This run uses the IHP SG13G2 PDK with a modified .lib file. The gates' delay, capacitance and power values were changed, so the results differ from those of the original IHP SG13G2. The other PDK files (.lef, .gds, wire RC) are unchanged.

===== config.mk =====
export PLATFORM = ihp-sg13g2
export DESIGN_NAME = ex_alu_share_ctrl_flat
export DESIGN_NICKNAME = d
export VERILOG_FILES = /design/src/rtl/ex_alu_share_ctrl_pkg.sv /design/src/rtl/ex_alu_share_ctrl_if.sv /design/src/rtl/ex_alu_share_ctrl_rr_arbiter.sv /design/src/rtl/ex_alu_share_ctrl.sv /design/src/flat_wrapper.sv
export SDC_FILE = /design/constraint.sdc
export NUM_CORES = 1
export LEC_CHECK = 0
export ABC_AREA = 0
export BUFFER_PORTS_ARGS = -buffer_cell sg13g2_buf_2
export CAP_MARGIN = 15
export CORE_MARGIN = 24
export CORE_UTILIZATION = 43
export CTS_CLUSTER_DIAMETER = 60
export DETAILED_ROUTE_END_ITERATION = 10
export GPL_TIMING_DRIVEN = 0
export HOLD_SLACK_MARGIN = 0.08
export LIB_FILES = /design/modified/sg13g2_stdcell_typ_1p20V_25C.lib
export PLACE_DENSITY = 0.89
export REMOVE_ABC_BUFFERS = 1
export SLEW_MARGIN = 20
export SYNTH_ARGS = -nofsm -noshare
export SYNTH_HDL_FRONTEND = slang
export SYNTH_HIERARCHICAL = 1
export SYNTH_SLANG_ARGS = --single-unit

===== constraint.sdc =====
create_clock -name clk -period 2.1 [get_ports clk]
set_clock_uncertainty 0.2 [all_clocks]
set_input_delay 0.21 -clock clk [delete_from_list [all_inputs] [get_ports clk]]
set_output_delay 0.21 -clock clk [all_outputs]
set_load 0.01 [all_outputs]

===== src/rtl/ex_alu_share_ctrl_pkg.sv =====
// ex_alu_share_ctrl_pkg
//   Shared types for the Execute-stage ALU sharing controller: the one-hot
//   bit-op enable vector, the canonical default-width request record, and
//   a one-hot legality helper.
//   No ports (package).
package ex_alu_share_ctrl_pkg;

  localparam int BITOP_W  = 5;
  localparam int CPU_XLEN = 32;
  localparam int EX_TAG_W = 4;

  typedef logic [CPU_XLEN-1:0] CpuType;

  // Declared MSB first, so band lands on bit 0 and slt on bit 4.
  typedef struct packed {
    logic slt;
    logic sub;
    logic bxor;
    logic bor;
    logic band;
  } BitOpEn_t;

  typedef struct packed {
    BitOpEn_t              op;
    CpuType                s1;
    logic                  s1sign;
    CpuType                s2;
    logic                  s2sign;
    logic [EX_TAG_W-1:0]   tag;
  } ExShareReq_t;

  // A request is legal only when exactly one ALU function is selected.
  function automatic logic bitop_is_onehot(input BitOpEn_t op);
    logic [BITOP_W-1:0] v;
    v = op;
    return $onehot(v);
  endfunction

endpackage


===== src/rtl/ex_alu_share_ctrl_if.sv =====
// ex_alu_share_ctrl_if
//   Bundles the requester bus, the shared-ALU bus and the response bus of
//   ex_alu_share_ctrl.
//   master : controller view (requests/ALU result/consumer ready in,
//            grants/ALU operands/response out)
//   slave  : environment view (the mirror of master)
interface ex_alu_share_ctrl_if
  import ex_alu_share_ctrl_pkg::*;
#(
  parameter int XLEN = 32,
  parameter int NREQ = 2,
  parameter int TAGW = 4
);
  localparam int IDW = (NREQ > 1) ? $clog2(NREQ) : 1;

  logic [NREQ-1:0]                iReqValid;
  logic [NREQ-1:0]                oReqReady;
  logic [NREQ-1:0][BITOP_W-1:0]   iReqOp;
  logic [NREQ-1:0][XLEN-1:0]      iReqS1;
  logic [NREQ-1:0][XLEN-1:0]      iReqS2;
  logic [NREQ-1:0]                iReqS1Sign;
  logic [NREQ-1:0]                iReqS2Sign;
  logic [NREQ-1:0][TAGW-1:0]      iReqTag;

  logic [BITOP_W-1:0]             oAluOp;
  logic [XLEN-1:0]                oAluS1;
  logic [XLEN-1:0]                oAluS2;
  logic                           oAluS1Sign;
  logic                           oAluS2Sign;
  logic [XLEN-1:0]                iAluResult;

  logic                           oRspValid;
  logic                           iRspReady;
  logic [XLEN-1:0]                oRspResult;
  logic [IDW-1:0]                 oRspId;
  logic [TAGW-1:0]                oRspTag;
  logic                           oRspBadOp;

  modport master (
    input  iReqValid, iReqOp, iReqS1, iReqS2, iReqS1Sign, iReqS2Sign, iReqTag,
    input  iAluResult, iRspReady,
    output oReqReady, oAluOp, oAluS1, oAluS2, oAluS1Sign, oAluS2Sign,
    output oRspValid, oRspResult, oRspId, oRspTag, oRspBadOp
  );

  modport slave (
    output iReqValid, iReqOp, iReqS1, iReqS2, iReqS1Sign, iReqS2Sign, iReqTag,
    output iAluResult, iRspReady,
    input  oReqReady, oAluOp, oAluS1, oAluS2, oAluS1Sign, oAluS2Sign,
    input  oRspValid, oRspResult, oRspId, oRspTag, oRspBadOp
  );

endinterface


===== src/rtl/ex_alu_share_ctrl_rr_arbiter.sv =====
// rr_arbiter
//   Round-robin arbiter: grants the first requester at or after the
//   pointer (wrapping), and moves the pointer past the winner on a grant.
//   clk, rst_n : clock, synchronous active-low reset (pointer -> 0)
//   req[N]     : request vector
//   en         : grants allowed this cycle
//   gnt[N]     : one-hot grant (combinational)
//   gnt_idx    : index of the granted requester
module rr_arbiter #(
  parameter int N  = 2,
  parameter int IW = (N > 1) ? $clog2(N) : 1
) (
  input  logic          clk,
  input  logic          rst_n,
  input  logic [N-1:0]  req,
  input  logic          en,
  output logic [N-1:0]  gnt,
  output logic [IW-1:0] gnt_idx
);

  logic [IW-1:0] ptr;
  logic          found;

  // Scan offsets 0..N-1 from the pointer; the first valid requester wins.
  always_comb begin
    gnt     = '0;
    gnt_idx = '0;
    found   = 1'b0;
    for (int k = 0; k < N; k++) begin
      for (int i = 0; i < N; i++) begin
        if (en && !found && req[i] && (i == ((int'(ptr) + k) % N))) begin
          found   = 1'b1;
          gnt[i]  = 1'b1;
          gnt_idx = IW'(i);
        end
      end
    end
  end

  // A grant is always consumed, so the pointer moves on every grant.
  always_ff @(posedge clk) begin
    if (!rst_n) begin
      ptr <= '0;
    end else if (found) begin
      ptr <= (gnt_idx == IW'(N - 1)) ? '0 : gnt_idx + IW'(1);
    end
  end

endmodule


===== src/rtl/ex_alu_share_ctrl.sv =====
// ex_alu_share_ctrl
//   Shares one single-cycle AND/OR/XOR/SUB/SLT ALU between NREQ issue
//   requesters. A round-robin grant steers the winner's op and operands to
//   the ALU combinationally; the ALU result, requester index and tag are
//   captured in a one-entry output stage with valid/ready back-pressure.
//   clk, rst_n : clock, synchronous active-low reset
//   bus        : ex_alu_share_ctrl_if.master
//     iReqValid/oReqReady/iReqOp/iReqS1/iReqS2/iReqS1Sign/iReqS2Sign/iReqTag
//                : requester side
//     oAluOp/oAluS1/oAluS2/oAluS1Sign/oAluS2Sign/iAluResult : shared ALU
//     oRspValid/iRspReady/oRspResult/oRspId/oRspTag/oRspBadOp : response
module ex_alu_share_ctrl
  import ex_alu_share_ctrl_pkg::*;
#(
  parameter int XLEN = 32,
  parameter int NREQ = 2,
  parameter int TAGW = 4
) (
  input  logic                clk,
  input  logic                rst_n,
  ex_alu_share_ctrl_if.master bus
);

  localparam int IDW = (NREQ > 1) ? $clog2(NREQ) : 1;

  typedef struct packed {
    BitOpEn_t        op;
    logic [XLEN-1:0] s1;
    logic            s1sign;
    logic [XLEN-1:0] s2;
    logic            s2sign;
    logic [TAGW-1:0] tag;
  } req_t;

  logic            free_p0;
  logic            arb_en_p0;
  logic [NREQ-1:0] gnt_p0;
  logic [IDW-1:0]  gnt_idx_p0;
  logic            accept_p0;
  req_t            sel_p0;
  logic            bad_op_p0;

  logic            vld_p1;
  logic [XLEN-1:0] rsp_result_p1;
  logic [IDW-1:0]  rsp_id_p1;
  logic [TAGW-1:0] rsp_tag_p1;
  logic            rsp_bad_p1;

  // ---- p0: arbitration and operand steering ----
  // The output slot can take a new result when empty or draining this cycle.
  assign free_p0   = !vld_p1 || bus.iRspReady;
  assign arb_en_p0 = free_p0 && rst_n;

  rr_arbiter #(.N(NREQ), .IW(IDW)) u_arb (
    .clk     (clk),
    .rst_n   (rst_n),
    .req     (bus.iReqValid),
    .en      (arb_en_p0),
    .gnt     (gnt_p0),
    .gnt_idx (gnt_idx_p0)
  );

  assign accept_p0 = |gnt_p0;

  // One-hot grant mux; all fields stay zero when nobody is granted.
  always_comb begin
    sel_p0 = '0;
    for (int i = 0; i < NREQ; i++) begin
      if (gnt_p0[i]) begin
        sel_p0.op     = BitOpEn_t'(bus.iReqOp[i]);
        sel_p0.s1     = bus.iReqS1[i];
        sel_p0.s1sign = bus.iReqS1Sign[i];
        sel_p0.s2     = bus.iReqS2[i];
        sel_p0.s2sign = bus.iReqS2Sign[i];
        sel_p0.tag    = bus.iReqTag[i];
      end
    end
  end

  assign bad_op_p0 = !bitop_is_onehot(sel_p0.op);

  // An illegal op is still consumed, but the ALU is left idle for it.
  assign bus.oReqReady  = gnt_p0;
  assign bus.oAluOp     = (accept_p0 && !bad_op_p0) ? sel_p0.op : BitOpEn_t'('0);
  assign bus.oAluS1     = sel_p0.s1;
  assign bus.oAluS2     = sel_p0.s2;
  assign bus.oAluS1Sign = sel_p0.s1sign;
  assign bus.oAluS2Sign = sel_p0.s2sign;

  // ---- p1: one-entry response register ----
  always_ff @(posedge clk) begin
    if (!rst_n) begin
      vld_p1        <= 1'b0;
      rsp_result_p1 <= '0;
      rsp_id_p1     <= '0;
      rsp_tag_p1    <= '0;
      rsp_bad_p1    <= 1'b0;
    end else if (accept_p0) begin
      vld_p1        <= 1'b1;
      rsp_result_p1 <= bad_op_p0 ? '0 : bus.iAluResult;
      rsp_id_p1     <= gnt_idx_p0;
      rsp_tag_p1    <= sel_p0.tag;
      rsp_bad_p1    <= bad_op_p0;
    end else if (bus.iRspReady) begin
      vld_p1        <= 1'b0;
    end
  end

  assign bus.oRspValid  = vld_p1;
  assign bus.oRspResult = rsp_result_p1;
  assign bus.oRspId     = rsp_id_p1;
  assign bus.oRspTag    = rsp_tag_p1;
  assign bus.oRspBadOp  = rsp_bad_p1;

endmodule


===== src/flat_wrapper.sv =====
// flat-port wrapper written by rule: the top's interface ports become plain ports
module ex_alu_share_ctrl_flat import ex_alu_share_ctrl_pkg::*;
#(
  parameter int XLEN = 32,
  parameter int NREQ = 2,
  parameter int TAGW = 4
)
  (clk, rst_n, bus_iReqValid, bus_iReqOp, bus_iReqS1, bus_iReqS2, bus_iReqS1Sign, bus_iReqS2Sign, bus_iReqTag, bus_iAluResult, bus_iRspReady, bus_oReqReady, bus_oAluOp, bus_oAluS1, bus_oAluS2, bus_oAluS1Sign, bus_oAluS2Sign, bus_oRspValid, bus_oRspResult, bus_oRspId, bus_oRspTag, bus_oRspBadOp);
  ex_alu_share_ctrl_if #(.XLEN(XLEN), .NREQ(NREQ), .TAGW(TAGW)) bus_i ();
  input  logic clk;
  input  logic rst_n;
  input wire logic [$bits(bus_i.iReqValid)-1:0] bus_iReqValid;
  input wire logic [$bits(bus_i.iReqOp)-1:0] bus_iReqOp;
  input wire logic [$bits(bus_i.iReqS1)-1:0] bus_iReqS1;
  input wire logic [$bits(bus_i.iReqS2)-1:0] bus_iReqS2;
  input wire logic [$bits(bus_i.iReqS1Sign)-1:0] bus_iReqS1Sign;
  input wire logic [$bits(bus_i.iReqS2Sign)-1:0] bus_iReqS2Sign;
  input wire logic [$bits(bus_i.iReqTag)-1:0] bus_iReqTag;
  input wire logic [$bits(bus_i.iAluResult)-1:0] bus_iAluResult;
  input wire logic [$bits(bus_i.iRspReady)-1:0] bus_iRspReady;
  output wire logic [$bits(bus_i.oReqReady)-1:0] bus_oReqReady;
  output wire logic [$bits(bus_i.oAluOp)-1:0] bus_oAluOp;
  output wire logic [$bits(bus_i.oAluS1)-1:0] bus_oAluS1;
  output wire logic [$bits(bus_i.oAluS2)-1:0] bus_oAluS2;
  output wire logic [$bits(bus_i.oAluS1Sign)-1:0] bus_oAluS1Sign;
  output wire logic [$bits(bus_i.oAluS2Sign)-1:0] bus_oAluS2Sign;
  output wire logic [$bits(bus_i.oRspValid)-1:0] bus_oRspValid;
  output wire logic [$bits(bus_i.oRspResult)-1:0] bus_oRspResult;
  output wire logic [$bits(bus_i.oRspId)-1:0] bus_oRspId;
  output wire logic [$bits(bus_i.oRspTag)-1:0] bus_oRspTag;
  output wire logic [$bits(bus_i.oRspBadOp)-1:0] bus_oRspBadOp;
  assign bus_i.iReqValid = bus_iReqValid;
  assign bus_i.iReqOp = bus_iReqOp;
  assign bus_i.iReqS1 = bus_iReqS1;
  assign bus_i.iReqS2 = bus_iReqS2;
  assign bus_i.iReqS1Sign = bus_iReqS1Sign;
  assign bus_i.iReqS2Sign = bus_iReqS2Sign;
  assign bus_i.iReqTag = bus_iReqTag;
  assign bus_i.iAluResult = bus_iAluResult;
  assign bus_i.iRspReady = bus_iRspReady;
  assign bus_oReqReady = bus_i.oReqReady;
  assign bus_oAluOp = bus_i.oAluOp;
  assign bus_oAluS1 = bus_i.oAluS1;
  assign bus_oAluS2 = bus_i.oAluS2;
  assign bus_oAluS1Sign = bus_i.oAluS1Sign;
  assign bus_oAluS2Sign = bus_i.oAluS2Sign;
  assign bus_oRspValid = bus_i.oRspValid;
  assign bus_oRspResult = bus_i.oRspResult;
  assign bus_oRspId = bus_i.oRspId;
  assign bus_oRspTag = bus_i.oRspTag;
  assign bus_oRspBadOp = bus_i.oRspBadOp;
  ex_alu_share_ctrl #(.XLEN(XLEN), .NREQ(NREQ), .TAGW(TAGW)) u_core (.clk(clk), .rst_n(rst_n), .bus(bus_i));
endmodule

===== ihp-sg13g2_excerpts/config.mk =====
# Some lines of ihp-sg13g2/config.mk
# The design's config.mk overrides what is set with ?=.
export DONT_USE_CELLS += \
sg13g2_lgcp_1 \
sg13g2_sighold \
sg13g2_slgcp_1 \
sg13g2_dfrbp_2
export IO_PLACER_V ?= Metal2
export IO_PLACER_H ?= Metal3
export CORE_MARGIN ?= 17.5
export PLACE_DENSITY ?= 0.65
export MIN_ROUTING_LAYER    ?= Metal2
export MAX_ROUTING_LAYER    ?= Metal5

===== ihp-sg13g2_excerpts/tech.lef =====
# Some lines of ihp-sg13g2/lef/sg13g2_tech.lef
LAYER Metal2
  TYPE ROUTING ;
  DIRECTION VERTICAL ;
  PITCH 0.48 ;
  WIDTH 0.20 ;
END Metal2
LAYER Metal3
  TYPE ROUTING ;
  DIRECTION HORIZONTAL ;
  PITCH 0.42 ;
  WIDTH 0.20 ;
END Metal3
LAYER Metal4
  TYPE ROUTING ;
  DIRECTION VERTICAL ;
  PITCH 0.48 ;
  WIDTH 0.20 ;
END Metal4
LAYER Metal5
  TYPE ROUTING ;
  DIRECTION HORIZONTAL ;
  PITCH 0.42 ;
  WIDTH 0.20 ;
END Metal5
# Some lines of ihp-sg13g2/lef/sg13g2_stdcell.lef
SITE CoreSite
  CLASS CORE ;
  SIZE 0.48 BY 3.78 ;
END CoreSite

===== ihp-sg13g2_excerpts/setRC.tcl =====
# Some lines of ihp-sg13g2/setRC.tcl
# kohm/um and pF/um, for estimates until the routed wires are extracted.
set_layer_rc -layer Metal2 -resistance 2.53519E-03 -capacitance 1.69121E-04
set_layer_rc -layer Metal3 -resistance 1.54329E-03 -capacitance 1.82832E-04
set_layer_rc -layer Metal4 -resistance 6.31424E-04 -capacitance 1.66454E-04
set_layer_rc -layer Metal5 -resistance 6.84051E-04 -capacitance 8.57431E-05
set_wire_rc -signal -resistance 2.07259E-03 -capacitance 1.73072E-04
set_wire_rc -clock -resistance 2.48603E-03 -capacitance 1.44812E-04

===== ihp-sg13g2_excerpts/modified/cells.lib =====
/* modified .lib (not the original values) */
/* Excerpt of the modified library that the flow read. Cells: for some kinds of gate, the type with
   the most total area after synthesis (run 1). It also covers part of the worst setup path after
   layout (run 1). Some of that path's arcs have their delay table, with only the index points near
   the path's slews and loads. Of an arc's conditions, only those that set its delay on the path are
   kept. The other tables are samples, cut to their first index points. Other cells, attributes and
   tables are omitted. */
/* /design/modified/sg13g2_stdcell_typ_1p20V_25C.lib (modified) */
library (sg13g2_stdcell_typ_1p20V_25C) {
  delay_model : table_lookup;
  capacitive_load_unit (1,pf);
  leakage_power_unit : "1pW";
  time_unit : "1ns";
  voltage_unit : "1V";
  input_threshold_pct_fall : 50;
  input_threshold_pct_rise : 50;
  nom_voltage : 1.2;
  output_threshold_pct_fall : 50;
  output_threshold_pct_rise : 50;
  slew_lower_threshold_pct_fall : 20;
  slew_lower_threshold_pct_rise : 20;
  slew_upper_threshold_pct_fall : 80;
  slew_upper_threshold_pct_rise : 80;
  power_lut_template (POWER_7x7ds1) {
    variable_1 : input_transition_time;
    variable_2 : total_output_net_capacitance;
  }
  lu_table_template (TIMING_DELAY_7x7ds1) {
    variable_1 : input_net_transition;
    variable_2 : total_output_net_capacitance;
  }
  power_lut_template (passive_POWER_7x1ds1) {
    variable_1 : input_transition_time;
  }
  cell (sg13g2_a22oi_1) {
    area : 10.8486;
    cell_leakage_power : 359.66;
    pin (Y) {
      direction : "output";
      function : "!((A1*A2)+(B1*B2))";
      timing () {
        related_pin : "A1";
        timing_sense : negative_unate;
        timing_type : combinational;
        when : "(A2 * B1)";
        cell_fall (TIMING_DELAY_7x7ds1) {
          index_1 ("0.0186, 0.0966");
          index_2 ("0.001, 0.0234");
          values ( \
            "0.0409297, 0.128496", \
            "0.0699993, 0.167172" \
          );
        }
      }
      internal_power () {
        related_pin : "B2";
        rise_power (POWER_7x7ds1) {
          index_1 ("0.0186, 0.0966, 0.174");
          index_2 ("0.001, 0.0234, 0.039");
          values ( \
            "0.00222541, 0.00243555, 0.0024254", \
            "0.00199767, 0.00224109, 0.00229305", \
            "0.00204274, 0.0022244, 0.00221706" \
          );
        }
      }
    }
    pin (A1) {
      direction : "input";
      capacitance : 0.00235874;
    }
    pin (A2) {
      direction : "input";
      capacitance : 0.00235272;
    }
    pin (B1) {
      direction : "input";
      capacitance : 0.00230878;
    }
    pin (B2) {
      direction : "input";
      capacitance : 0.0022917;
    }
  }
  cell (sg13g2_and3_1) {
    area : 12.7008;
    cell_leakage_power : 209.727;
    pin (X) {
      direction : "output";
      function : "(A*B*C)";
      timing () {
        related_pin : "A";
        timing_sense : positive_unate;
        timing_type : combinational;
        cell_fall (TIMING_DELAY_7x7ds1) {
          index_1 ("0.0186, 0.0966, 0.174");
          index_2 ("0.001, 0.0234");
          values ( \
            "0.044645, 0.0868464", \
            "0.0703343, 0.113625", \
            "0.0868035, 0.131326" \
          );
        }
      }
    }
    pin (A) {
      direction : "input";
      capacitance : 0.001775;
    }
    pin (B) {
      direction : "input";
      capacitance : 0.00176009;
    }
    pin (C) {
      direction : "input";
      capacitance : 0.00176574;
    }
  }
  cell (sg13g2_buf_1) {
    area : 7.2576;
    cell_leakage_power : 184.229;
    pin (X) {
      direction : "output";
      function : "A";
      internal_power () {
        related_pin : "A";
        rise_power (POWER_7x7ds1) {
          index_1 ("0.0186, 0.0966");
          index_2 ("0.001, 0.0234, 0.039");
          values ( \
            "0.00497155, 0.00532825, 0.00531908", \
            "0.00473545, 0.00502783, 0.00509464" \
          );
        }
      }
    }
    pin (A) {
      direction : "input";
      capacitance : 0.00162964;
    }
  }
  cell (sg13g2_buf_2) {
    area : 9.072;
    pin (X) {
      direction : "output";
      function : "A";
      timing () {
        related_pin : "A";
        timing_sense : positive_unate;
        timing_type : combinational;
        cell_fall (TIMING_DELAY_7x7ds1) {
          index_1 ("0.0186, 0.0966, 0.174");
          index_2 ("0.001, 0.0468, 0.078");
          values ( \
            "0.0634896, 0.127471, 0.164014", \
            "0.101222, 0.166555, 0.203187", \
            "0.126029, 0.193343, 0.230134" \
          );
        }
      }
    }
    pin (A) {
      direction : "input";
      capacitance : 0.00188587;
    }
  }
  cell (sg13g2_dfrbpq_1) {
    area : 48.9888;
    cell_leakage_power : 1194.61;
    pin (Q) {
      direction : "output";
      function : "IQ";
    }
    pin (CLK) {
      direction : "input";
      capacitance : 0.00221574;
      internal_power () {
        rise_power (passive_POWER_7x1ds1) {
          index_1 ("0.0186, 0.0966, 0.174");
          values ( \
            "0.00839557, 0.00810198, 0.00812204" \
          );
        }
      }
    }
    pin (D) {
      direction : "input";
      capacitance : 0.0011357;
    }
    pin (RESET_B) {
      direction : "input";
      capacitance : 0.00406933;
    }
    ff (IQ,IQN) {
      clear : "RESET_B'";
      clocked_on : "CLK";
      next_state : "D";
    }
  }
  cell (sg13g2_dfrbpq_2) {
    area : 50.8032;
    pin (Q) {
      direction : "output";
      function : "IQ";
      timing () {
        related_pin : "CLK";
        timing_sense : non_unate;
        timing_type : rising_edge;
        cell_fall (TIMING_DELAY_7x7ds1) {
          index_1 ("0.0186, 0.0966");
          index_2 ("0.001, 0.0468");
          values ( \
            "0.123429, 0.169585", \
            "0.151236, 0.197339" \
          );
        }
      }
    }
    pin (CLK) {
      direction : "input";
      capacitance : 0.00222325;
    }
    pin (D) {
      direction : "input";
      capacitance : 0.00113862;
    }
    pin (RESET_B) {
      direction : "input";
      capacitance : 0.00410458;
    }
    ff (IQ,IQN) {
      clear : "RESET_B'";
      clocked_on : "CLK";
      next_state : "D";
    }
  }
  cell (sg13g2_inv_1) {
    area : 5.4432;
    cell_leakage_power : 102.695;
    pin (Y) {
      direction : "output";
      function : "!(A)";
      timing () {
        related_pin : "A";
        timing_sense : negative_unate;
        timing_type : combinational;
        cell_rise (TIMING_DELAY_7x7ds1) {
          index_1 ("0.0186, 0.0966, 0.174");
          index_2 ("0.001, 0.0234, 0.039");
          values ( \
            "0.0141896, 0.0585789, 0.0884145", \
            "0.027485, 0.0878915, 0.118916", \
            "0.0341269, 0.111111, 0.145754" \
          );
        }
      }
    }
    pin (A) {
      direction : "input";
      capacitance : 0.00266673;
    }
  }
  cell (sg13g2_mux2_1) {
    area : 18.144;
    cell_leakage_power : 401.533;
    pin (X) {
      direction : "output";
      function : "(!S*A0)+(S*A1)";
      timing () {
        related_pin : "A0";
        timing_sense : positive_unate;
        timing_type : combinational;
        cell_rise (TIMING_DELAY_7x7ds1) {
          index_1 ("0.0186, 0.0966");
          index_2 ("0.001, 0.0234");
          values ( \
            "0.0544337, 0.103091", \
            "0.0789026, 0.127789" \
          );
        }
      }
    }
    pin (A0) {
      direction : "input";
      capacitance : 0.00214102;
    }
    pin (A1) {
      direction : "input";
      capacitance : 0.00222115;
    }
    pin (S) {
      direction : "input";
      capacitance : 0.00388874;
    }
  }
  cell (sg13g2_nand2_1) {
    area : 7.2576;
    cell_leakage_power : 134.868;
    pin (Y) {
      direction : "output";
      function : "!(A*B)";
      timing () {
        related_pin : "B";
        timing_sense : negative_unate;
        timing_type : combinational;
        cell_fall (TIMING_DELAY_7x7ds1) {
          index_1 ("0.0186, 0.0966");
          index_2 ("0.001, 0.0234");
          values ( \
            "0.0262957, 0.0961313", \
            "0.0447708, 0.123795" \
          );
        }
      }
    }
    pin (A) {
      direction : "input";
      capacitance : 0.00204901;
    }
    pin (B) {
      direction : "input";
      capacitance : 0.00211447;
    }
  }
  cell (sg13g2_nor2_1) {
    area : 7.2576;
    cell_leakage_power : 157.555;
    pin (Y) {
      direction : "output";
      function : "!(A+B)";
    }
    pin (A) {
      direction : "input";
      capacitance : 0.00273661;
    }
    pin (B) {
      direction : "input";
      capacitance : 0.00262715;
    }
  }
  cell (sg13g2_nor4_2) {
    area : 21.7728;
    pin (Y) {
      direction : "output";
      function : "!(A+B+C+D)";
      timing () {
        related_pin : "B";
        timing_sense : negative_unate;
        timing_type : combinational;
        cell_rise (TIMING_DELAY_7x7ds1) {
          index_1 ("0.0186, 0.0966");
          index_2 ("0.001, 0.0468");
          values ( \
            "0.0766094, 0.27447", \
            "0.0948758, 0.293694" \
          );
        }
      }
    }
    pin (A) {
      direction : "input";
      capacitance : 0.00518299;
    }
    pin (B) {
      direction : "input";
      capacitance : 0.00514544;
    }
    pin (C) {
      direction : "input";
      capacitance : 0.00510485;
    }
    pin (D) {
      direction : "input";
      capacitance : 0.00498057;
    }
  }
  cell (sg13g2_o21ai_1) {
    area : 9.072;
    cell_leakage_power : 196.292;
    pin (Y) {
      direction : "output";
      function : "!((A1+A2)*B1)";
      timing () {
        related_pin : "A2";
        timing_sense : negative_unate;
        timing_type : combinational;
        cell_fall (TIMING_DELAY_7x7ds1) {
          index_1 ("0.0186, 0.0966");
          index_2 ("0.001, 0.0234, 0.039");
          values ( \
            "0.0267392, 0.0908976, 0.134545", \
            "0.0425446, 0.114744, 0.158955" \
          );
        }
      }
    }
    pin (A1) {
      direction : "input";
      capacitance : 0.00249495;
    }
    pin (A2) {
      direction : "input";
      capacitance : 0.00247204;
    }
    pin (B1) {
      direction : "input";
      capacitance : 0.00237513;
    }
  }
  cell (sg13g2_tiehi) {
    area : 7.2576;
    cell_leakage_power : 96.3897;
    pin (L_HI) {
      direction : "output";
      function : "1";
    }
  }
  cell (sg13g2_xor2_1) {
    area : 14.5152;
    cell_leakage_power : 371.482;
    pin (X) {
      direction : "output";
      function : "(A^B)";
      timing () {
        related_pin : "A";
        timing_sense : non_unate;
        timing_type : combinational;
        cell_rise (TIMING_DELAY_7x7ds1) {
          index_1 ("0.0186, 0.0966, 0.174");
          index_2 ("0.001, 0.0234, 0.039");
          values ( \
            "0.0651861, 0.21164, 0.311947", \
            "0.096947, 0.248381, 0.349014", \
            "0.116384, 0.279309, 0.380784" \
          );
        }
      }
    }
    pin (A) {
      direction : "input";
      capacitance : 0.00367697;
    }
    pin (B) {
      direction : "input";
      capacitance : 0.00328679;
    }
  }
}

# results with the modified .lib
## Cells and area after synthesis (run 1), for the excerpt's cell types

Instances and area:

| cell type | count | area (um2) |
|---|---|---|
| dfrbpq_1 | 40 | 1959.6 |
| a22oi_1 | 70 | 759.4 |
| buf_1 | 85 | 616.9 |
| inv_1 | 101 | 549.8 |
| o21ai_1 | 37 | 335.7 |
| nand2_1 | 39 | 283.0 |
| mux2_1 | 4 | 72.6 |
| nor2_1 | 10 | 72.6 |
| and3_1 | 3 | 38.1 |
| xor2_1 | 2 | 29.0 |
| nor4_2 | 1 | 21.8 |
| tiehi | 2 | 14.5 |
| other types (13) | 34 | 408.2 |
| all cells | 428 | 5161.1 |

## Slew, load and delay along the final worst setup path (run 1)

With extracted wires. A load is pins plus wire; the timer also models wire resistance, so a delay can differ from the table's value at that load.

| launch | value |
|---|---|
| path type | reg2out |
| launch clock arrival | 0.2170 ns |

Arc by arc:

| cell type | arc | transitions | wire delay to the input (ns) | input transition (ns) | fanout | load (pF) | cell delay (ns) | output arrival (ns) |
|---|---|---|---|---|---|---|---|---|
| dfrbpq_2 | CLK->Q | rise->fall | 0.0000 | 0.0414 | 2 | 0.0093 | 0.1399 | 0.3569 |
| nand2b_1 | B->Y | fall->rise | 0.0001 | 0.0208 | 2 | 0.0060 | 0.0310 | 0.3880 |
| and2_2 | B->X | rise->rise | 0.0001 | 0.0283 | 4 | 0.0123 | 0.0812 | 0.4692 |
| nand2_1 | B->Y | rise->fall | 0.0001 | 0.0313 | 1 | 0.0062 | 0.0460 | 0.5153 |
| a21oi_2 | B1->Y | fall->rise | 0.0001 | 0.0366 | 2 | 0.0134 | 0.0771 | 0.5924 |
| buf_8 | A->X | rise->rise | 0.0001 | 0.0738 | 5 | 0.0158 | 0.0920 | 0.6846 |
| nor2b_2 | B_N->Y | rise->rise | 0.0001 | 0.0248 | 4 | 0.0190 | 0.0969 | 0.7816 |
| buf_1 | A->X | rise->rise | 0.0003 | 0.0672 | 2 | 0.0070 | 0.0916 | 0.8735 |
| buf_1 | A->X | rise->rise | 0.0001 | 0.0404 | 1 | 0.0044 | 0.0718 | 0.9454 |
| a22oi_1 | A1->Y | rise->fall | 0.0000 | 0.0294 | 5 | 0.0173 | 0.1096 | 1.0551 |
| and3_1 | A->X | fall->fall | 0.0002 | 0.1143 | 1 | 0.0090 | 0.0897 | 1.1450 |
| nor4_2 | B->Y | fall->rise | 0.0002 | 0.0296 | 2 | 0.0086 | 0.1120 | 1.2571 |
| o21ai_1 | A2->Y | rise->fall | 0.0001 | 0.0948 | 2 | 0.0063 | 0.0591 | 1.3163 |
| buf_2 | A->X | fall->fall | 0.0000 | 0.0382 | 4 | 0.0165 | 0.0946 | 1.4110 |
| a21oi_1 | B1->Y | fall->rise | 0.0002 | 0.0391 | 1 | 0.0038 | 0.0632 | 1.4744 |
| buf_2 | A->X | rise->rise | 0.0000 | 0.0558 | 1 | 0.0177 | 0.1035 | 1.5779 |

| at the end point | value |
|---|---|
| data arrival time | 1.5783 ns |
| required time | 1.6900 ns |
| slack | 0.1117 ns |

# results with the modified .lib
==> results of run 1 <==
repair_timing:
item | CTS | global route
resized for setup | 8 | 9
endpoints found under the setup margin | 60 | 13
endpoints found under the hold margin | 40 | 0
setup buffers | 8 | 11
pin swaps | 2 | 4
hold buffers | 77 | 0
per-stage QoR:
| step | setup WS [ns] | hold WS [ns] | setup TNS, ns | cell area, um2 |
|---|---|---|---|---|
| 5_1_grt | -0.05308 | 0.1262 | -0.1406 | 9292 |
| 4_1_cts | 0.008465 | 0.1305 | 0 | 9165 |
| 3_5_place_dp | -0.6062 | -0.01076 | -20.03 | 7684 |
| 2_1_floorplan | -1.225 | -0.001009 | -87.28 | 4690 |
| 6_report | 0.1117 | 0.1285 | 0 | 9292 |
| 3_3_place_gp | -2.387 | -0.01394 | -194.95 | 7394 |
synth_stat cells (2+ instances only):
master	n
nand3b_1	2
and3_1	3
xor2_1	2
tiehi	2
a22oi_1	70
nor2_1	10
and2_1	3
nand2b_1	2
o21ai_1	37
inv_1	101
nand2_1	39
buf_1	85
nor3_1	5
nor2b_1	4
a21oi_1	5
buf_8	5
nand3_1	3
mux2_1	4
dfrbpq_1	40
worst max-delay path, cell delays in order (launching register included):
cell and delay (ns):
dfrbpq_2 0.14, nand2b_1 0.03, and2_2 0.08, nand2_1 0.05, a21oi_2 0.08, buf_8 0.09, nor2b_2 0.10, buf_1 0.09
buf_1 0.07, a22oi_1 0.11, and3_1 0.09, nor4_2 0.11, o21ai_1 0.06, buf_2 0.09, a21oi_1 0.06, buf_2 0.10
flip-flops by register name, indices dropped and copies added, names as in the netlist:
register               count
u_core/bus.oRspBadOp       1
u_core/bus.oRspId          1
u_core/bus.oRspResult     32
u_core/bus.oRspTag         4
u_core/bus.oRspValid       1
u_core/u_arb/ptr           1
power groups by stage:
stage               registers [mW]  clock network (mW)  logic [mW]
floorplan                    0.850                   0       0.140
global placement             0.840                   0       0.378
detailed placement           0.842                   0       0.398
CTS                          0.831               0.289       0.489
global route                 0.836               0.330       0.565
finish                       0.834               0.290       0.523
logic make-up (layout without fill, tap and decap cells):
kind of cell,count (synthesis),after routing,synth area share (%)
XOR/XNOR,2,2,0.5625
AND/OR/NAND/NOR,75,75,12.27
other,2,40,0.2812
buffers and inverters,192,543,25.17
AO/OA/AOI/OAI,113,113,22.34
multiplexers,4,4,1.406
flip-flops,40,40,37.97
cell type report:
| type | instances | area [um2] |
|---|---|---|
| clock buffers | 9 | 130.6 |
| fillers | 441 | 2292 |
| inverters | 101 | 549.8 |
| multi-input cells | 194 | 1903 |
| flip-flops and latches | 40 | 1961 |
| tie cells | 40 | 290.3 |
| repair buffers | 433 | 4456 |
worst max-delay path by stage:
| stage | cells past startpoint | endpoint | slack [ns] | start |
|---|---|---|---|---|
| 3_5_place_dp | 18 | u_core/bus.oRspResult[1]$_SDFFE_PN0P_ | -0.61 | bus_iRspReady |
| 5_1_grt | 15 | bus_oAluOp[1] | -0.05 | u_core/bus.oRspValid$_SDFFE_PN0P_ |
| 6_report | 15 | bus_oAluOp[1] | 0.11 | u_core/bus.oRspValid$_SDFFE_PN0P_ |
| 4_1_cts | 15 | bus_oAluOp[1] | 0.008 | u_core/bus.oRspValid$_SDFFE_PN0P_ |
| 2_1_floorplan | 10 | u_core/bus.oRspResult[0]$_SDFFE_PN0P_ | -1.22 | bus_iRspReady |
| 3_3_place_gp | 11 | u_core/bus.oRspResult[11]$_SDFFE_PN0P_ | -2.39 | bus_iRspReady |
per-layer routing:
metal	GRT usage (%)	part of all wire, %
Metal3	22.87	47
Metal5	0	0.064
Metal4	0.4649	6.9
Metal2	33.36	46
==> flow_summary.json, run 1 <==
{
  "finalCritPeriodShare_pct": 94.68,
  "cts_root_buf": "buf_4",
  "min_path_type": "primary input to flop",
  "final-instance-count-excl-fill": 817,
  "syn_avg_cell_area_um2": 12.06,
  "start_util_pct": 44.58,
  "ant_nets": 0,
  "worstHoldStart": "bus_iReqValid[0]",
  "p_seq_share_pct": 50.6,
  "fp.dieW_um": 157.6,
  "ir_worst_vdd_uv": 3476,
  "grt_pass1_wl_mm": 35.94,
  "areaGrowthSynthToFinish_pct": 79.94,
  "max_freq_ghz": 0.5029,
  "worstReg2RegEnd": "u_core/bus.oRspResult[30]$_SDFFE_PN0P_",
  "p_sw_share_pct": 25.03,
  "core_um2": 11580,
  "syn_inst": 428,
  "yosys.area.top_type": "dfrbpq_1",
  "comb_power_share_pct": 31.8,
  "die_h_um": 157.6,
  "p_clk_share_pct": 17.6,
  "diodes": 0,
  "synth.area.top_cells": "dfrbpq_1 38%, a22oi_1 15%, buf_1 12%",
  "cp-start-kind": "flop",
  "cts_tree": "done",
  "drv_fanout": 0,
  "insertion_delay_ns": 0.22,
  "wl_per_cell_um": 32.44,
  "finalCriticalPeriod_ns": 1.988,
  "worstPathRequired_ns": 1.69,
  "cp_data_arrival_time_ns": 1.58,
  "grt_overflow": 0,
  "tap-cell-count": 0,
  "grt_pass1_vias": 4245,
  "ys_seq_area_share_pct": 37.97,
  "final_cell_mix": "303 x buf_2, 101 x inv_1, 77 x dlygate4sd3_1, 70 x a22oi_1, 49 x buf_1",
  "p_leak_nw": 425.5,
  "syn_area_um2": 5164,
  "power_mw": 1.648,
  "clk_pin_slew_ns": 0.04,
  "status": "finished clean",
  "clk_path_buf_depth": 2,
  "yosys_warnings": 5,
  "grt_max_degree": 9,
  "cp-end-kind": "output pin",
  "drt_iter0_markers": 546,
  "num_vias": 4391,
  "h-tree-depth": 3,
  "finalSetupViolCount": 0,
  "timing.rr.start": "u_core/bus.oRspValid$_SDFFE_PN0P_",
  "max_cap_viol_count": 0,
  "finalMaxSlewViolations": 0,
  "slew_headroom_pct": 93.18,
  "r2r_cells": 17,
  "min_to": "u_core/bus.oRspId$_SDFFE_PN0P_",
  "numCtsBuffers": 9,
  "grt_antenna_before_repair": 0,
  "synth_cell_types": 25,
  "ys_ff_latch": 40,
  "num_rows": 28,
  "finalWeightedCongestion": 0.7981,
  "vias_per_cell": 5.375,
  "track_usage_pct": 13.88,
  "dieArea_um2": 24830,
  "io_buffers": 298,
  "drive_gt1_share_pct": 39.41,
  "pwr_density_cell_nw_per_um2": 177.3,
  "dp_hpwl_mm": 20.16,
  "critPathMaxFanout": 5,
  "hold_viol_final": 0,
  "worstSetupPathType": "flop to output pin",
  "dp_cells": 713,
  "utilization_pct": 80.22,
  "dr.pass1.iters": 5,
  "tightest_slew_ns": 0.1711,
  "finalNetCount": 1006,
  "layout_commonest_cell": "buf_2",
  "drt-metal2-wl_mm": 12.13,
  "reg2reg_setup_slack_ns": 0.17,
  "clock-sinks": 40,
  "io_pins": 299,
  "drcViolationCount": 0,
  "metal4_length_mm": 1.832,
  "metal3_length_mm": 12.52,
  "wl_mm": 26.51,
  "p_sw_uw": 412.5,
  "holdPathStages": 6,
  "synth_top_area_share_pct": 37.97,
  "internal_power_mw": 1.235,
  "synth_ff_type": "dfrbpq_1"
}
Note: power is estimated with default switching activity, not from simulation.
==> inputs of run 2 (changes only) <==
Settings changed: CORE_UTILIZATION 43 to 44, PLACE_DENSITY 0.89 to 0.9, SYNTH_HIERARCHICAL 1 to not set.
# results with the modified .lib
==> run 2 against run 1 <==
Compared with the run above:
- register-to-register slack worse by 0.02 ns
- area after synthesis up 2.2%
- critical endpoint is now u_core.bus.oRspResult[11]$_SDFFE_PN0P_
- maximum frequency up 0.86%
- critical path type is now primary input to flop
- sequential share of layout area down 0.20 points
- largest cell class unchanged
- worst setup slack better by 0.017 ns
==> flow_summary.json, run 2 <==
{
  "status": "finished clean",
  "max_freq_ghz": 0.5073,
  "pwr_density_cell_nw_per_um2": 193.4,
  "synth_cell_types": 24,
  "cts_root_buf": "buf_4",
  "top_layer_used": "Metal5",
  "io_buffers": 298,
  "finalCritPeriodShare_pct": 93.87,
  "timing.rr.start": "u_core.u_arb.ptr$_SDFFE_PN0P_",
  "num_vias": 4790,
  "finalMaxSlewViolations": 0,
  "syn_inst": 447,
  "metal3_length_mm": 9.908,
  "ys_ff_latch": 40,
  "start_util_pct": 45.57,
  "ir_worst_vdd_uv": 2224,
  "post-place-ws_ns": -0.3233,
  "numCtsBuffers": 9,
  "finalCriticalPeriod_ns": 1.971,
  "cts_tree": "done",
  "drive_gt1_share_pct": 38.39,
  "drt_iter0_markers": 514,
  "max_cap_viol_count": 0,
  "yosys_warnings": 1,
  "synth_ff_type": "dfrbpq_1",
  "largest_register_ffs": 32,
  "final-instance-count-excl-fill": 831,
  "syn_avg_cell_area_um2": 11.81,
  "finalSetupViolCount": 0,
  "worstSetupPathType": "primary input to flop",
  "wl_per_cell_um": 32.40,
  "yosys.area.top_type": "dfrbpq_1",
  "critPathMaxFanout": 8,
  "hold_slack_ns": 0.3135,
  "die_h_um": 157.5,
  "finalWeightedCongestion": 0.7035,
  "synth.area.top_cells": "dfrbpq_1 37%, a22oi_1 16%, buf_1 12%",
  "worstReg2RegEnd": "u_core.bus.oRspResult[11]$_SDFFE_PN0P_",
  "drv_fanout": 0,
  "fin_area_um2": 9371,
  "layout_commonest_cell": "buf_2",
  "fin_ws_ns": 0.1288,
  "fp.dieW_um": 157.5,
  "grt_pass1_wl_mm": 37.38,
  "place_area_um2": 7842,
  "tightest_slew_ns": 0.1644,
  "setup_tns_ns": 0,
  "slew_headroom_pct": 93.44,
  "cp-start-kind": "primary input",
  "p_leak_nw": 418.3,
  "clock-sinks": 40,
  "io_pins": 299,
  "yosysMostFrequentCell": "inv_1",
  "tap-cell-count": 0,
  "insertion_delay_ns": 0.23,
  "drt-metal2-wl_mm": 13.93,
  "track_usage_pct": 14.35,
  "dp_hpwl_mm": 20.19,
  "syn_area_um2": 5278,
  "h-tree-depth": 3,
  "clk_pin_slew_ns": 0.05,
  "num_rows": 28,
  "ys_top_cells_by_count": "102 x inv_1, 84 x buf_1, 77 x a22oi_1",
  "grt_overflow": 0,
  "grt_pass1_vias": 4464,
  "drcViolationCount": 0,
  "diodes": 0,
  "r2r_cells": 16,
  "power_mw": 1.813,
  "crit_path_end": "u_core.bus.oRspResult[11]$_SDFFE_PN0P_",
  "areaGrowthSynthToFinish_pct": 77.55,
  "dr.pass1.iters": 5,
  "critical_path.startpoint": "rst_n",
  "worstPathRequired_ns": 2.02,
  "vias_per_cell": 5.764,
  "clk_path_buf_depth": 2,
  "ys_seq_area_share_pct": 37.15,
  "metal4_length_mm": 3.082,
  "dieArea_um2": 24810,
  "grt_antenna_before_repair": 0,
  "dp_cells": 736,
  "min_path_type": "primary input to flop",
  "cp-end-kind": "flop",
  "grt_max_degree": 9,
  "utilization_pct": 80.91,
  "synth_top_area_share_pct": 37.15,
  "core_um2": 11580,
  "reg2reg_setup_slack_ns": 0.15,
  "ant_nets": 0,
  "cp_data_arrival_time_ns": 1.90,
  "finalNetCount": 1020,
  "hold_viol_final": 0,
  "final_cell_mix": "306 x buf_2, 102 x inv_1, 83 x dlygate4sd3_1, 77 x a22oi_1, 45 x nand2_1",
  "wl_mm": 26.92
}
run 2: changes by cell type after synthesis, sizes merged, moves of 4 or more:
cell	delta
o21ai	+4
nand2	+6
mux2	-4
a21oi	+5
nor2	-6
nand4	+6
a22oi	+7
and2	+5
run 2: area by class of cell:
cell class	instances	area, um2
inverter	104	569.7
tie	40	290.3
sequential	40	1960
timing repair buffer	426	4407
fill	430	2212
clock buffer	9	130.6
multi-input combinational	212	2014
run 2: worst min-delay path by stage:
stage / start / end / depth (start not counted)
5_1_grt: bus_iAluResult[15] / u_core.bus.oRspResult[15]$_SDFFE_PN0P_ / 4
3_3_place_gp: u_core.bus.oRspResult[1]$_SDFFE_PN0P_ / u_core.bus.oRspResult[1]$_SDFFE_PN0P_ / 2
3_5_place_dp: u_core.bus.oRspResult[7]$_SDFFE_PN0P_ / u_core.bus.oRspResult[7]$_SDFFE_PN0P_ / 2
6_report: bus_iAluResult[29] / u_core.bus.oRspResult[29]$_SDFFE_PN0P_ / 4
2_1_floorplan: u_core.u_arb.ptr$_SDFFE_PN0P_ / u_core.u_arb.ptr$_SDFFE_PN0P_ / 2
4_1_cts: bus_iAluResult[31] / u_core.bus.oRspResult[31]$_SDFFE_PN0P_ / 4
run 2: kinds of logic after synthesis:
logic type / after synthesis / synth area share [%]
buffers and inverters: 194 / 24.59
AND/OR/NAND/NOR: 83 / 13.28
flip-flops: 40 / 37.15
AO/OA/AOI/OAI: 129 / 24.85
other: 1 / 0.1376
run 2: power breakdown:
group | total (mW) | switching, mW | internal, mW
registers | 0.890 | 0.0268 | 0.864
logic | 0.622 | 0.289 | 0.333
clock network | 0.300 | 0.164 | 0.137
total | 1.81 | 0.479 | 1.33
run 2: routing by layer:
| layer | track usage, % | vias up |
|---|---|---|
| Metal1 | - | 2156 |
| Metal2 | 40.07 | 2262 |
| Metal3 | 18.60 | 368 |
| Metal4 | 1.474 | 4 |
| Metal5 | 0 | - |
run 2: what timing repair did:
item,CTS,global route
pin swaps,1,1
endpoints found under the setup margin,5,38
hold buffers,83,0
endpoints found under the hold margin,40,0
setup buffers,1,2
resized for setup,0,10
run 2: critical path, stage by stage:
cell and delay (ns):
buf_2 0.06, buf_1 0.15, nand4_1 0.13, inv_2 0.03, buf_1 0.11, buf_2 0.12
buf_1 0.12, buf_2 0.14, a22oi_1 0.09, buf_1 0.11, o21ai_1 0.04, nand2b_1 0.06
a22oi_1 0.08, buf_2 0.13, buf_4 0.11, buf_2 0.11, o21ai_1 0.10
==> inputs of run 3 (changes only) <==
Settings changed: CELL_PAD_IN_SITES_DETAIL_PLACEMENT set to 1, CELL_PAD_IN_SITES_GLOBAL_PLACEMENT set to 1, CORE_UTILIZATION 44 to 29.
# results with the modified .lib
==> run 3 against run 2 <==
Compared with the run above:
- cell count fell by 0.60%
- hold slack worse by 0.065 ns
- wire length grew 4.0%
- worst setup slack worse by 0.0032 ns
- power fell by 0.67%
- global-route usage is 3.4 points lower
- critical path depth decreased by 8
- die area increased by 35%
- design area is 0.41% lower
- flip-flop and latch count unchanged
- largest power group unchanged
==> flow_summary.json, run 3 (synthesis results as in run 2) <==
{
  "die_h_um": 182.9,
  "grt_setup_unrepaired": "false",
  "finalMaxSlewViolations": 0,
  "grt_overflow": 0,
  "cp_data_arrival_time_ns": 1.91,
  "grt_pass1_vias": 4606,
  "grt_antenna_before_repair": 0,
  "num_rows": 35,
  "drcViolationCount": 0,
  "worstReg2RegEnd": "u_core.bus.oRspTag[2]$_SDFFE_PN0P_",
  "final-instance-count-excl-fill": 826,
  "fp.dieW_um": 182.9,
  "timing.rr.start": "u_core.u_arb.ptr$_SDFFE_PN0P_",
  "diodes": 0,
  "start_util_pct": 29.58,
  "dp_cells": 731,
  "wl_mm": 28.00,
  "drive_gt1_share_pct": 38.26,
  "clk_path_buf_depth": 2,
  "worstPathRequired_ns": 2.03,
  "post-place-ws_ns": -0.1808,
  "clock-sinks": 40,
  "dp_hpwl_mm": 22.37,
  "grt_max_degree": 9,
  "ant_nets": 0,
  "grt_pass1_wl_mm": 39.33,
  "pwr_density_cell_nw_per_um2": 192.9,
  "hold_viol_final": 0,
  "place_area_um2": 7806,
  "status": "finished clean",
  "core_um2": 17840,
  "num_vias": 4462,
  "max_freq_ghz": 0.5065,
  "dieArea_um2": 33460,
  "worstSetupPathType": "flop to flop",
  "drv_fanout": 0,
  "vias_per_cell": 5.402,
  "final_cell_mix": "304 x buf_2, 102 x inv_1, 84 x dlygate4sd3_1, 77 x a22oi_1, 45 x nand2_1",
  "insertion_delay_ns": 0.22,
  "layout_commonest_cell": "buf_2",
  "finalSetupViolCount": 0,
  "tightest_slew_ns": 0.2146,
  "wl_per_cell_um": 33.89,
  "internal_power_mw": 1.331,
  "holdPathStages": 6,
  "p_sw_uw": 468.7,
  "p_clk_share_pct": 16.5,
  "worstHoldStart": "bus_iReqOp[1]",
  "slew_headroom_pct": 91.44,
  "finalNetCount": 1015,
  "setup_tns_ns": 0,
  "p_leak_nw": 863.1,
  "numCtsBuffers": 9,
  "finalWeightedCongestion": 0.6201,
  "h-tree-depth": 3,
  "reg2reg_setup_slack_ns": 0.13,
  "areaGrowthSynthToFinish_pct": 76.83,
  "critPathMaxFanout": 8,
  "clk_pin_slew_ns": 0.05,
  "utilization_pct": 52.30,
  "r2r_cells": 9,
  "cp-end-kind": "flop",
  "cp-start-kind": "flop",
  "finalCriticalPeriod_ns": 1.974,
  "finalCritPeriodShare_pct": 94.02,
  "drt_iter0_markers": 274,
  "largest_register_ffs": 32,
  "fin_area_um2": 9333,
  "io_buffers": 298,
  "max_cap_viol_count": 0,
  "cts_tree": "done",
  "cts_root_buf": "buf_4",
  "p_seq_share_pct": 49.2,
  "io_pins": 299,
  "dr.pass1.iters": 5,
  "min_to": "u_core.bus.oRspResult[19]$_SDFFE_PN0P_",
  "p_sw_share_pct": 26.03,
  "track_usage_pct": 10.99,
  "tap-cell-count": 0,
  "fin_ws_ns": 0.1255,
  "comb_power_share_pct": 34.3,
  "min_path_type": "primary input to flop",
  "ir_worst_vdd_uv": 3713
}
run 3: metrics by stage:
| step | hold slack, ns | power [mW] |
|---|---|---|
| 3_5_place_dp | -0.01095 | 1.365 |
| 4_1_cts | 0.2935 | 1.790 |
| 3_3_place_gp | -0.01398 | 1.323 |
| 2_1_floorplan | -0.004457 | 1.055 |
| 6_report | 0.2485 | 1.801 |
| 5_1_grt | 0.2873 | 1.909 |
run 3: power by group through the flow:
stage | Combinational [mW] | Sequential (mW) | Clock [mW]
2_1_floorplan | 0.145 | 0.909 | 0
3_3_place_gp | 0.433 | 0.890 | 0
3_5_place_dp | 0.469 | 0.896 | 0
4_1_cts | 0.603 | 0.881 | 0.306
5_1_grt | 0.676 | 0.892 | 0.341
6_report | 0.617 | 0.886 | 0.297
run 3: timing repair:
item / in CTS / in global routing
endpoints found under the setup margin: 0 / 35
hold buffers: 84 / 0
setup buffers: 0 / 2
hold endpoints to repair: 40 / 0
gates resized for setup: 0 / 6
run 3: layer usage:
layer,GRT usage (%),routed length [um],vias to the layer above,share of wire [%]
Metal1,-,-,2145,-
Metal2,32.39,16810,2133,60
Metal3,13.36,9490,180,34
Metal4,0.3892,1605,4,5.7
Metal5,0.1365,95,-,0.34
run 3: worst max path at each step:
stage                                                  end  cells past startpoint                           from
global placement         u_core.bus.oRspBadOp$_SDFFE_PN0P_                      8                  bus_iRspReady
CTS                 u_core.bus.oRspResult[15]$_SDFFE_PN0P_                     12                          rst_n
finish                  u_core.bus.oRspTag[2]$_SDFFE_PN0P_                      9  u_core.u_arb.ptr$_SDFFE_PN0P_
global route            u_core.bus.oRspTag[2]$_SDFFE_PN0P_                      9  u_core.u_arb.ptr$_SDFFE_PN0P_
floorplan                u_core.bus.oRspBadOp$_SDFFE_PN0P_                      7                  bus_iRspReady
detailed placement  u_core.bus.oRspResult[15]$_SDFFE_PN0P_                     12                          rst_n
run 3: final cells by class:
| type | count | area, um2 |
|---|---|---|
| fill | 1375 | 8511 |
| timing repair buffer | 421 | 4369 |
| inverter | 104 | 569.7 |
| multi-input combinational | 212 | 2014 |
| sequential | 40 | 1960 |
| clock buffer | 9 | 130.6 |
| tie | 40 | 290.3 |
run 3: worst max-delay path, stage by stage, from the launching register on:
cell	delay, ns
dfrbpq_1	0.15
nand2b_1	0.07
nand4_1	0.14
inv_2	0.04
buf_1	0.13
buf_1	0.19
a22oi_1	0.10
dlygate4sd3_1	0.41
a21oi_1	0.07
dlygate4sd3_1	0.40
